--- src/rtl/student_iis_rx_fifo_if.sv ---
// Bus bundle between the IIS receiver path, the stereo RX FIFO and the FIR consumer.
// The FIFO side uses the slave modport; the producer/consumer side uses master.
interface student_iis_rx_fifo_if #(
   parameter int DATA_SIZE = 16,
   parameter int DEPTH     = 8
);
   localparam int LW = $clog2(DEPTH) + 1;

   logic [DATA_SIZE-1:0] Data_I_L;
   logic [DATA_SIZE-1:0] Data_I_R;
   logic                 valid_strobe_I;
   logic                 ready_i;
   logic                 clear_i;
   logic [DATA_SIZE-1:0] Data_O_L;
   logic [DATA_SIZE-1:0] Data_O_R;
   logic                 valid_o;
   logic [LW-1:0]        level_o;
   logic                 overflow_o;
   logic                 underflow_o;

   modport master (
      output Data_I_L, Data_I_R, valid_strobe_I, ready_i, clear_i,
      input  Data_O_L, Data_O_R, valid_o, level_o, overflow_o, underflow_o
   );

   modport slave (
      input  Data_I_L, Data_I_R, valid_strobe_I, ready_i, clear_i,
      output Data_O_L, Data_O_R, valid_o, level_o, overflow_o, underflow_o
   );
endinterface

--- src/rtl/student_iis_rx_fifo.sv ---
// First-word-fall-through FIFO of stereo sample pairs with registered head outputs,
// level count and sticky overflow/underflow flags.
module student_iis_rx_fifo #(
   parameter int DATA_SIZE = 16,
   parameter int DEPTH     = 8
) (
   input  logic                  clk_i,
   input  logic                  rst_ni,
   student_iis_rx_fifo_if.slave  bus
);
   localparam int PW = $clog2(DEPTH);
   localparam int LW = PW + 1;
   localparam int PAIR_W = 2 * DATA_SIZE;
   localparam logic [LW-1:0] FULL_LVL = LW'(DEPTH);

   // Handshake: a push is a one-cycle valid_strobe_I pulse with no back-pressure
   // (dropped and flagged when full); a pop happens on any edge where valid_o and
   // ready_i are both 1; ready_i while valid_o=0 pops nothing and flags underflow.

   logic [PAIR_W-1:0]    mem [DEPTH];
   logic [PW-1:0]        rd_ptr;
   logic [PW-1:0]        wr_ptr;
   logic [PW-1:0]        rd_ptr_nxt;
   logic [LW-1:0]        level_q;
   logic [LW-1:0]        level_nxt;
   logic                 valid_q;
   logic                 ovf_q;
   logic                 unf_q;
   logic [DATA_SIZE-1:0] out_l_q;
   logic [DATA_SIZE-1:0] out_r_q;

   logic                 pop;
   logic                 pop_empty;
   logic                 push_ok;
   logic                 push_drop;
   logic                 load_head;
   logic [PAIR_W-1:0]    in_pair;
   logic [PAIR_W-1:0]    head_nxt;

   always_comb begin
      in_pair    = {bus.Data_I_L, bus.Data_I_R};
      pop        = bus.ready_i & valid_q;
      pop_empty  = bus.ready_i & ~valid_q;
      push_ok    = bus.valid_strobe_I & ((level_q != FULL_LVL) | pop);
      push_drop  = bus.valid_strobe_I & ~push_ok;
      rd_ptr_nxt = rd_ptr + PW'(pop);

      level_nxt = level_q;
      if (push_ok && !pop) begin
         level_nxt = level_q + 1'b1;
      end else if (!push_ok && pop) begin
         level_nxt = level_q - 1'b1;
      end

      // The incoming pair becomes the head directly when nothing else is left
      // behind the pair being popped (or the FIFO was empty).
      if (level_q == LW'(pop)) begin
         head_nxt = in_pair;
      end else begin
         head_nxt = mem[rd_ptr_nxt];
      end
      load_head = (level_nxt != '0) & (pop | (level_q == '0));
   end

   // Storage is not reset; only written slots are ever presented.
   always_ff @(posedge clk_i) begin
      if (push_ok && !bus.clear_i) begin
         mem[wr_ptr] <= in_pair;
      end
   end

   always_ff @(posedge clk_i or negedge rst_ni) begin
      if (!rst_ni) begin
         rd_ptr  <= '0;
         wr_ptr  <= '0;
         level_q <= '0;
         valid_q <= 1'b0;
         ovf_q   <= 1'b0;
         unf_q   <= 1'b0;
         out_l_q <= '0;
         out_r_q <= '0;
      end else if (bus.clear_i) begin
         rd_ptr  <= '0;
         wr_ptr  <= '0;
         level_q <= '0;
         valid_q <= 1'b0;
         ovf_q   <= 1'b0;
         unf_q   <= 1'b0;
      end else begin
         rd_ptr  <= rd_ptr_nxt;
         wr_ptr  <= wr_ptr + PW'(push_ok);
         level_q <= level_nxt;
         valid_q <= (level_nxt != '0);
         ovf_q   <= ovf_q | push_drop;
         unf_q   <= unf_q | pop_empty;
         if (load_head) begin
            {out_l_q, out_r_q} <= head_nxt;
         end
      end
   end

   assign bus.Data_O_L    = out_l_q;
   assign bus.Data_O_R    = out_r_q;
   assign bus.valid_o     = valid_q;
   assign bus.level_o     = level_q;
   assign bus.overflow_o  = ovf_q;
   assign bus.underflow_o = unf_q;
endmodule

--- src/flat_wrapper.sv ---
// flat-port wrapper written by rule: the top's interface ports become plain ports
module student_iis_rx_fifo_flat 
#(
   parameter int DATA_SIZE = 16,
   parameter int DEPTH     = 8
)
  (clk_i, rst_ni, bus_Data_I_L, bus_Data_I_R, bus_valid_strobe_I, bus_ready_i, bus_clear_i, bus_Data_O_L, bus_Data_O_R, bus_valid_o, bus_level_o, bus_overflow_o, bus_underflow_o);
  student_iis_rx_fifo_if #(.DATA_SIZE(DATA_SIZE), .DEPTH(DEPTH)) bus_i ();
  input  logic clk_i;
  input  logic rst_ni;
  input wire logic [$bits(bus_i.Data_I_L)-1:0] bus_Data_I_L;
  input wire logic [$bits(bus_i.Data_I_R)-1:0] bus_Data_I_R;
  input wire logic [$bits(bus_i.valid_strobe_I)-1:0] bus_valid_strobe_I;
  input wire logic [$bits(bus_i.ready_i)-1:0] bus_ready_i;
  input wire logic [$bits(bus_i.clear_i)-1:0] bus_clear_i;
  output wire logic [$bits(bus_i.Data_O_L)-1:0] bus_Data_O_L;
  output wire logic [$bits(bus_i.Data_O_R)-1:0] bus_Data_O_R;
  output wire logic [$bits(bus_i.valid_o)-1:0] bus_valid_o;
  output wire logic [$bits(bus_i.level_o)-1:0] bus_level_o;
  output wire logic [$bits(bus_i.overflow_o)-1:0] bus_overflow_o;
  output wire logic [$bits(bus_i.underflow_o)-1:0] bus_underflow_o;
  assign bus_i.Data_I_L = bus_Data_I_L;
  assign bus_i.Data_I_R = bus_Data_I_R;
  assign bus_i.valid_strobe_I = bus_valid_strobe_I;
  assign bus_i.ready_i = bus_ready_i;
  assign bus_i.clear_i = bus_clear_i;
  assign bus_Data_O_L = bus_i.Data_O_L;
  assign bus_Data_O_R = bus_i.Data_O_R;
  assign bus_valid_o = bus_i.valid_o;
  assign bus_level_o = bus_i.level_o;
  assign bus_overflow_o = bus_i.overflow_o;
  assign bus_underflow_o = bus_i.underflow_o;
  student_iis_rx_fifo #(.DATA_SIZE(DATA_SIZE), .DEPTH(DEPTH)) u_core (.clk_i(clk_i), .rst_ni(rst_ni), .bus(bus_i));
endmodule
--- config.mk ---
export PLATFORM = asap7
export DESIGN_NAME = student_iis_rx_fifo_flat
export DESIGN_NICKNAME = d
export VERILOG_FILES = /design/src/rtl/student_iis_rx_fifo_if.sv /design/src/rtl/student_iis_rx_fifo.sv /design/src/flat_wrapper.sv
export SDC_FILE = /design/constraint.sdc
export NUM_CORES = 1
export LEC_CHECK = 0
export ABC_AREA = 1
export BUFFER_PORTS_ARGS = -buffer_cell BUFx2_ASAP7_75t_R
export CAP_MARGIN = 20
export CORE_UTILIZATION = 55
export CORNER = BC
export DETAILED_ROUTE_END_ITERATION = 10
export GPL_ROUTABILITY_DRIVEN = 0
export MAX_ROUTING_LAYER = M5
export PLACE_DENSITY = 0.74
export SYNTH_ARGS = -nofsm -noshare
export SYNTH_HDL_FRONTEND = slang
export SYNTH_SLANG_ARGS = --single-unit
--- constraint.sdc ---
# times in ps, capacitances in fF
create_clock -name clk_i -period 300 [get_ports clk_i]
set_input_delay 30 -clock clk_i [delete_from_list [all_inputs] [get_ports clk_i]]
set_output_delay 30 -clock clk_i [all_outputs]
set_load 0.5 [all_outputs]
==> results of run 1 <==
==> kinds of logic after synthesis <==
kind of cell,share of synthesized area
other,0.0001837
buffers and inverters,0.07377
DFF,0.3851
AOI/OAI and AO/OA,0.2800
and+or+nand+nor,0.2530
xor gates and xnor gates,0.008081
==> per-layer routing <==
metal | vias to the layer above | routed length [um]
M1 | 6239 | -
M2 | 8959 | 1994
M3 | 804 | 2438
M4 | 103 | 509
M5 | 0 | 102
M6 | 0 | 0
M7 | - | 0
==> metrics by stage <==
step	setup slack (ps)	total power, mW
final	12.78	7.095
after CTS	18.90	7.108
after global routing	7.402	7.335
after detailed placement	28.61	5.744
after floorplan	48.39	5.248
after global placement	31.58	5.715
==> state kept, by name, indices dropped and copies added (netlist names) <==
| signal | cells |
|---|---|
| u_core.bus.level_o | 4 |
| u_core.rd_ptr | 3 |
| u_core.bus.valid_o | 1 |
| u_core.bus.overflow_o | 1 |
| u_core.bus.Data_O_R | 16 |
| u_core.bus.underflow_o | 1 |
| u_core.wr_ptr | 3 |
| u_core.mem | 256 |
| u_core.bus.Data_O_L | 16 |
==> synth_stat cells, types with 3 or more instances <==
cell | instances | area share
AND2x2 | 25 | 0.0092
AND3x1 | 7 | 0.0026
AO21x1 | 65 | 0.024
AOI211x1 | 21 | 0.015
AOI21x1 | 156 | 0.076
BUFx2 | 126 | 0.039
BUFx3 | 13 | 0.0048
BUFx6f | 4 | 0.0024
DFFASRHQNx1 | 45 | 0.072
DFFHQNx1 | 256 | 0.31
INVx1 | 134 | 0.025
INVx2 | 5 | 0.0012
NAND2x1 | 368 | 0.14
NAND2x2 | 7 | 0.0043
NAND3x1 | 4 | 0.0027
NOR2x1 | 126 | 0.046
NOR2x2 | 3 | 0.0018
NOR3x1 | 75 | 0.051
OA21x2 | 197 | 0.084
OAI21x1 | 163 | 0.080
XOR2x2 | 12 | 0.0081
==> tightest hold or removal path: stages <==
cell and delay (ps):
BUFx2 10, BUFx2 14, BUFx2 17, OA21x2 17
==> layout by cell type, fill, tap and decap left out, types with 65 or more instances in the layout <==
cell      instances
NOR3x1           74
NAND2x1         362
AO21x1           65
OAI21x1         163
AOI21x1         156
DFFHQNx1        256
BUFx2           187
INVx1           134
NOR2x1          125
OA21x2          197
==> worst max path at each step <==
stage / start / to / slack [ps] / depth (start not counted)
floorplan: u_core.bus.level_o[2]$_DFF_PN0_ / u_core.mem[3][2]$_DFFE_PP_ / 48 / 9
global route: u_core.bus.valid_o$_DFF_PN0_ / u_core.bus.Data_O_L[0]$_DFFE_PN0P_ / 7 / 12
CTS: u_core.bus.level_o[2]$_DFF_PN0_ / u_core.mem[7][21]$_DFFE_PP_ / 19 / 9
detailed placement: u_core.bus.level_o[2]$_DFF_PN0_ / u_core.mem[7][6]$_DFFE_PP_ / 29 / 8
global placement: u_core.bus.valid_o$_DFF_PN0_ / u_core.bus.Data_O_R[0]$_DFFE_PN0P_ / 32 / 9
finish: u_core.bus.level_o[2]$_DFF_PN0_ / u_core.mem[7][21]$_DFFE_PP_ / 13 / 9
==> what timing repair did <==
item                                   in CTS  in global routing
endpoints found under the hold margin     313                 20
hold buffers                               95                  7
setup buffers                               0                  0
==> power groups by stage <==
stage	clock network, mW	logic (mW)	registers (mW)
2_1_floorplan	0	2.85	2.40
3_3_place_gp	0	3.29	2.42
3_5_place_dp	0	3.32	2.42
4_1_cts	1.36	3.37	2.38
5_1_grt	1.42	3.53	2.39
6_report	1.36	3.36	2.38
==> cell type report <==
class | count | share of cell area
tie cells | 45 | 0.007409
clock inverters | 1 | 0.0002744
clock buffers | 65 | 0.03650
multi-input cells | 1230 | 0.4871
flip-flops and latches | 301 | 0.3452
well taps | 152 | 0.01668
inverters | 140 | 0.02344
repair buffers | 254 | 0.08337
==> metrics.md, run 1 <==
| Metric | Value |
|---|---|
| Layout Cells excl Fill | `2,188` |
| Worst vdd ir | `~0.011 V` |
| Final hold vios | `0` |
| FP Rows | `76` |
| Share of layout cells above drive strength 1 | `0.2844` |
| Unrepaired setup endpoints after global routing | `false` |
| Critical path class | `reg -> reg` |
| Buf+Inv Stages, Crit Path | `3` |
| Slowest cell delay on critical path | `about 57 ps` |
| Worst R2R Setup Slack | `roughly 13 ps` |
| Critical Path Fanout Max | `14` |
| Register area | `91.71 um2` |
| Die H | `~23 um` |
| Cell chain of the critical path | `INVx3, NOR2x2, AOI21x1, AND2x2, NAND2x2, BUFx6f, NAND2x1, OA21x2, BUFx2` |
| Largest net degree at the start of global routing | `between 50 and 60` |
| DRC Markers | `0` |
| WL/cell | `around 2.3 um` |
| Hold Path Cell Cnt | `4` |
| Post-synth ARST share | `0.1495` |
| Slowest-stage cell, CP | `DFFASRHQNx1` |
| Worst r2r dst | `u_core.mem[7][21]$_DFFE_PP_` |
| Worst Hold Launch | `bus_Data_I_L[11]` |
| Mapped Cells | `1,819` |
| P_leak | `162.8 nW` |
| Area Growth Syn to Fin | `11.54%` |
| Cell Area, Synth | `around 240 um2` |
| Crit end category | `register` |
| Fin area | `between 200 and 300 um2` |
| Sequential power share | `0.335` |
| Placed cells | `between 2,000 and 2,500` |
| Cts bufs inserted | `37` |
| Top_reg_cell synth | `DFFHQNx1` |
| Hold_ws | `4.455 ps` |
| Hold WC Path Type | `in -> reg` |
| TritonCTS clock tree | `built` |
| M4 usage | `0.02956` |
| Switching share of total power | `0.3894` |
| Startpoint Class | `register` |
| Final core utilization | `0.6243` |
| Max Freq | `between 3000 and 4000 MHz` |
| Post-synthesis cell type count | `27` |
| Worst r2r path cells | `9` |
| Worst-Skew Late Latency | `between 70 and 80 ps` |
| Sequential fraction of the synthesis area | `0.3851` |
| Gr usage total | `0.1524` |
| R2R Path Start | `u_core.bus.level_o[2]$_DFF_PN0_` |
| WP data required | `between 300 and 400 ps` |
| Multi-input gate area | `around 130 um2` |
| I/O pin count | `76` |
| Dpl cell area | `between 200 and 250 um2` |
| Die area | `520.3 um2` |
| Hpwl dp | `3265 um` |
| Core Region | `425.5 um2` |
| Nets@finish | `approximately 2,000` |
| Sink Count | `around 300` |
| Period utilisation layout | `0.9574` |
| Post-DRT Antenna Nets | `0` |
| Top delay family on crit path | `simple AND/OR/NAND/NOR gates` |
| Via/cell ratio | `about 7.4` |
| Routed WL | `between 5000 and 6000 um` |
| DRT iter0 DRCs | `roughly 300` |
| P per Cell Area | `roughly 27,000 nW/um2` |
| Combinational fraction of design power | `0.474` |
| Clock skew | `a little under 6 ps` |
| Final setup fails | `0` |
| H-tree depth | `2` |
| Global Route M2 Usage | `0.2882` |
| Worst slew pin tran | `126.1 ps` |
| Buffers on Ports | `75` |
| Maxcap violations | `0` |
| Status | `finished, final reports clean` |
| Initial core utilization | `0.5597` |
| Final setup TNS | `0 ps` |
| Vias | `between 15,000 and 20,000` |
| Clock power share | `0.191` |
| Synthesis-stage register bit count | `301` |
| Root buf cell | `BUFx4` |
| M3 usage | `0.2341` |
| Grt ovf | `0` |
| Worst Path Arrival | `~350 ps` |
| Power Internal | `4.332 mW` |
| Final Max Slew Viols | `0` |
| Post-Syn Area per Cell | `~0.13 um2` |
| Switching power | `around 2.8 mW` |
| Post_cts resized | `0` |
| Drt pass-1 iters | `4` |
| Synthesis Warnings | `1` |
| Clock-pin slew on the worst setup and hold paths | `roughly 12 ps` |
| Worst Hold End | `u_core.mem[6][27]$_DFFE_PP_` |
| Most used routing layer | `M2` |
| Vias in the first global route | `14,793` |
| ANT cells | `0` |
| Rel. slew slack | `0.6061` |
| First-pass GRT wire length | `between 7000 and 8000 um` |
| Tmin final | `roughly 290 ps` |
| CTS Buffer Depth | `3` |
| Die W | `22.81 um` |
| Fillers | `approximately 2,200` |
(Power assumes the default switching activity.)
==> run 2: changes to the inputs <==
--- a/config.mk
+++ b/config.mk
@@ -7,12 +7,11 @@
 export LEC_CHECK = 0
 export ABC_AREA = 1
 export BUFFER_PORTS_ARGS = -buffer_cell BUFx2_ASAP7_75t_R
-export CAP_MARGIN = 20
+export CAP_MARGIN = 25
 export CORE_UTILIZATION = 55
 export CORNER = BC
 export DETAILED_ROUTE_END_ITERATION = 10
 export GPL_ROUTABILITY_DRIVEN = 0
-export MAX_ROUTING_LAYER = M5
 export PLACE_DENSITY = 0.74
 export SYNTH_ARGS = -nofsm -noshare
 export SYNTH_HDL_FRONTEND = slang
==> constraint.sdc (replaced) <==
# times in ps, capacitances in fF
create_clock -name clk_i -period 320 [get_ports clk_i]
set_input_delay 32 -clock clk_i [delete_from_list [all_inputs] [get_ports clk_i]]
set_output_delay 32 -clock clk_i [all_outputs]
set_load 0.5 [all_outputs]
==> run 2 against run 1 <==
Combinational power shrank 7.4%; critical path depth stayed put; register-to-register slack improved by 13 ps; sequential cell count unchanged.
==> metrics.md, run 2 (synthesis gave the netlist of run 1 again) <==
| Metric | Value |
|---|---|
| Status | `finished, final reports clean (unchanged)` |
| FP Rows | `76 (unchanged)` |
| Die area | `520.3 um2 (unchanged)` |
| M4 usage | `0.03125 (was 0.02956)` |
| Post-DRT Antenna Nets | `0 (unchanged)` |
| Area Growth Syn to Fin | `10.25% (was 11.54%)` |
| Grt ovf | `0 (unchanged)` |
| Largest net degree at the start of global routing | `42 (was 55)` |
| CTS Buffer Depth | `3 (unchanged)` |
| Initial core utilization | `0.5597 (unchanged)` |
| Critical Path Fanout Max | `24 (was 14)` |
| Startpoint Class | `register (unchanged)` |
| Tmin final | `294.3 ps (was 287.2 ps)` |
| Commonest non-fill, non-tap cell in the layout | `NAND2x1 (unchanged)` |
| ANT cells | `0 (unchanged)` |
| P per Cell Area | `24,930 nW/um2 (was 26,710 nW/um2)` |
| Worst r2r dst | `u_core.bus.Data_O_L[11]$_DFFE_PN0P_ (was u_core.mem[7][21]$_DFFE_PP_)` |
| Worst vdd ir | `0.01387 V (was 0.01083 V)` |
| Root buf cell | `BUFx4 (unchanged)` |
| Vias in the first global route | `14,583 (was 14,793)` |
| First-pass GRT wire length | `7848 um (was 7934 um)` |
| Crit end category | `register (unchanged)` |
| Critical path class | `reg -> reg (unchanged)` |
| Buffers on Ports | `75 (unchanged)` |
| WL/cell | `2.316 um (was 2.305 um)` |
| Post_cts resized | `0 (unchanged)` |
| Final hold vios | `0 (unchanged)` |
| Hpwl dp | `3233 um (was 3265 um)` |
| Rel. slew slack | `0.4686 (was 0.6061)` |
| Hold WC Path Type | `in -> async (was in -> reg)` |
| Multi-input gate area | `129.4 um2 (unchanged)` |
| M3 usage | `0.2291 (was 0.2341)` |
| Most frequent cells in the layout | `362 x NAND2x1, 256 x DFFHQNx1, 197 x OA21x2 (unchanged)` |
| Register area | `91.71 um2 (unchanged)` |
| Cts bufs inserted | `37 (unchanged)` |
| Clock skew | `6.120 ps (was 5.921 ps)` |
| Worst slew pin tran | `170.1 ps (was 126.1 ps)` |
| DRT iter0 DRCs | `278 (was 298)` |
| Max Freq | `3398 MHz (was 3482 MHz)` |
| I/O pin count | `76 (unchanged)` |
| Nets@finish | `2,018 (was 2,046)` |
| Via/cell ratio | `7.388 (was 7.361)` |
| Vias | `15,966 (was 16,105)` |
| Register with the most flip-flops | `u_core.mem (unchanged)` |
| Drt pass-1 iters | `4 (unchanged)` |
| Routed WL | `5004 um (was 5044 um)` |
| Global Route M2 Usage | `0.2874 (was 0.2882)` |
| Worst r2r path cells | `9 (unchanged)` |
| Period utilisation layout | `0.9197 (was 0.9574)` |
| Sink Count | `301 (unchanged)` |
| Final core utilization | `0.6171 (was 0.6243)` |
| Final setup fails | `0 (unchanged)` |
| Final Max Slew Viols | `0 (unchanged)` |
| H-tree depth | `2 (unchanged)` |
| Share of layout cells above drive strength 1 | `0.2748 (was 0.2844)` |
| Worst R2R Setup Slack | `26 ps (was 13 ps)` |
| Core Region | `425.5 um2 (unchanged)` |
| Fin area | `262.6 um2 (was 265.6 um2)` |
| Gr usage total | `0.1161 (was 0.1524)` |
| Die W | `22.81 um (unchanged)` |
| Clock-pin slew on the worst setup and hold paths | `13 ps (was 12 ps)` |
| WP data required | `377 ps (was 365 ps)` |
| Worst-Skew Late Latency | `75 ps (about the same)` |
| Die H | `22.81 um (unchanged)` |
| Unrepaired setup endpoints after global routing | `false (unchanged)` |
| Fillers | `2,212 (was 2,215)` |
| DRC Markers | `0 (unchanged)` |
| P_leak | `160.3 nW (was 162.8 nW)` |
| Dpl cell area | `247.7 um2 (was 248.4 um2)` |
| Final setup TNS | `0 ps (unchanged)` |
| R2R Path Start | `u_core.bus.valid_o$_DFF_PN0_ (was u_core.bus.level_o[2]$_DFF_PN0_)` |
| Largest register FFs | `256 (unchanged)` |
| Most used routing layer | `M2 (unchanged)` |
| Worst Path Arrival | `351 ps (was 352 ps)` |
| TritonCTS clock tree | `built (unchanged)` |
| Maxcap violations | `0 (unchanged)` |
[run 2: layer usage]
layer / vias to the layer above / wire [um]
M1: 6184 / -
M2: 8875 / 1994
M3: 807 / 2390
M4: 100 / 520
M5: 0 / 99
M6: 0 / 0
M7: - / 0
[run 2: stage by stage]
stage,setup WS (ps),std cells,hold slack [ps],total power [mW]
2_1_floorplan,68.39,1863,15.10,4.920
3_5_place_dp,34.81,2016,45.25,5.352
6_report,25.69,2161,4.705,6.545
3_3_place_gp,37.08,2016,45.11,5.333
4_1_cts,35.56,2161,0.8393,6.556
5_1_grt,21.23,2161,0.3575,6.768
[run 2: area by class of cell]
cell class	count	area share
clock buffer	64	0.03421
clock inverter	3	0.0008329
inverter	140	0.02371
multi-input combinational	1230	0.4928
sequential	301	0.3493
tap	152	0.01688
tie	45	0.007496
timing repair buffer	226	0.07480
[run 2: worst max-delay path, stage by stage, from the launching register on]
cell,delay [ps]
DFFASRHQNx1,58
INVx2,18
NAND2x2,30
XOR2x2,35
AND4x2,38
BUFx6f,23
AOI21x1,14
AOI21x1,16
NAND2x1,9
NAND2x1,10
[run 2: how the worst max path moves through the flow]
stage | startpoint | endpoint | slack, ps | cells past startpoint
floorplan | u_core.bus.level_o[2]$_DFF_PN0_ | u_core.mem[3][2]$_DFFE_PP_ | 68 | 9
global placement | u_core.bus.level_o[0]$_DFF_PN0_ | u_core.mem[7][21]$_DFFE_PP_ | 37 | 8
detailed placement | u_core.bus.level_o[0]$_DFF_PN0_ | u_core.mem[7][19]$_DFFE_PP_ | 35 | 8
CTS | u_core.bus.level_o[0]$_DFF_PN0_ | u_core.bus.Data_O_L[12]$_DFFE_PN0P_ | 36 | 10
global route | u_core.bus.level_o[0]$_DFF_PN0_ | u_core.bus.Data_O_L[4]$_DFFE_PN0P_ | 21 | 10
finish | u_core.bus.valid_o$_DFF_PN0_ | u_core.bus.Data_O_L[11]$_DFFE_PN0P_ | 26 | 9
[run 2: what timing repair did]
action | in CTS | in global routing
endpoints found under the hold margin | 283 | 0
hold buffers | 78 | 0
setup buffers | 0 | 0
[run 2: power by group]
group / internal (mW) / switching [mW]
Clock: 0.680 / 0.525
Combinational: 1.26 / 1.85
Sequential: 2.02 / 0.211
Total: 3.96 / 2.58
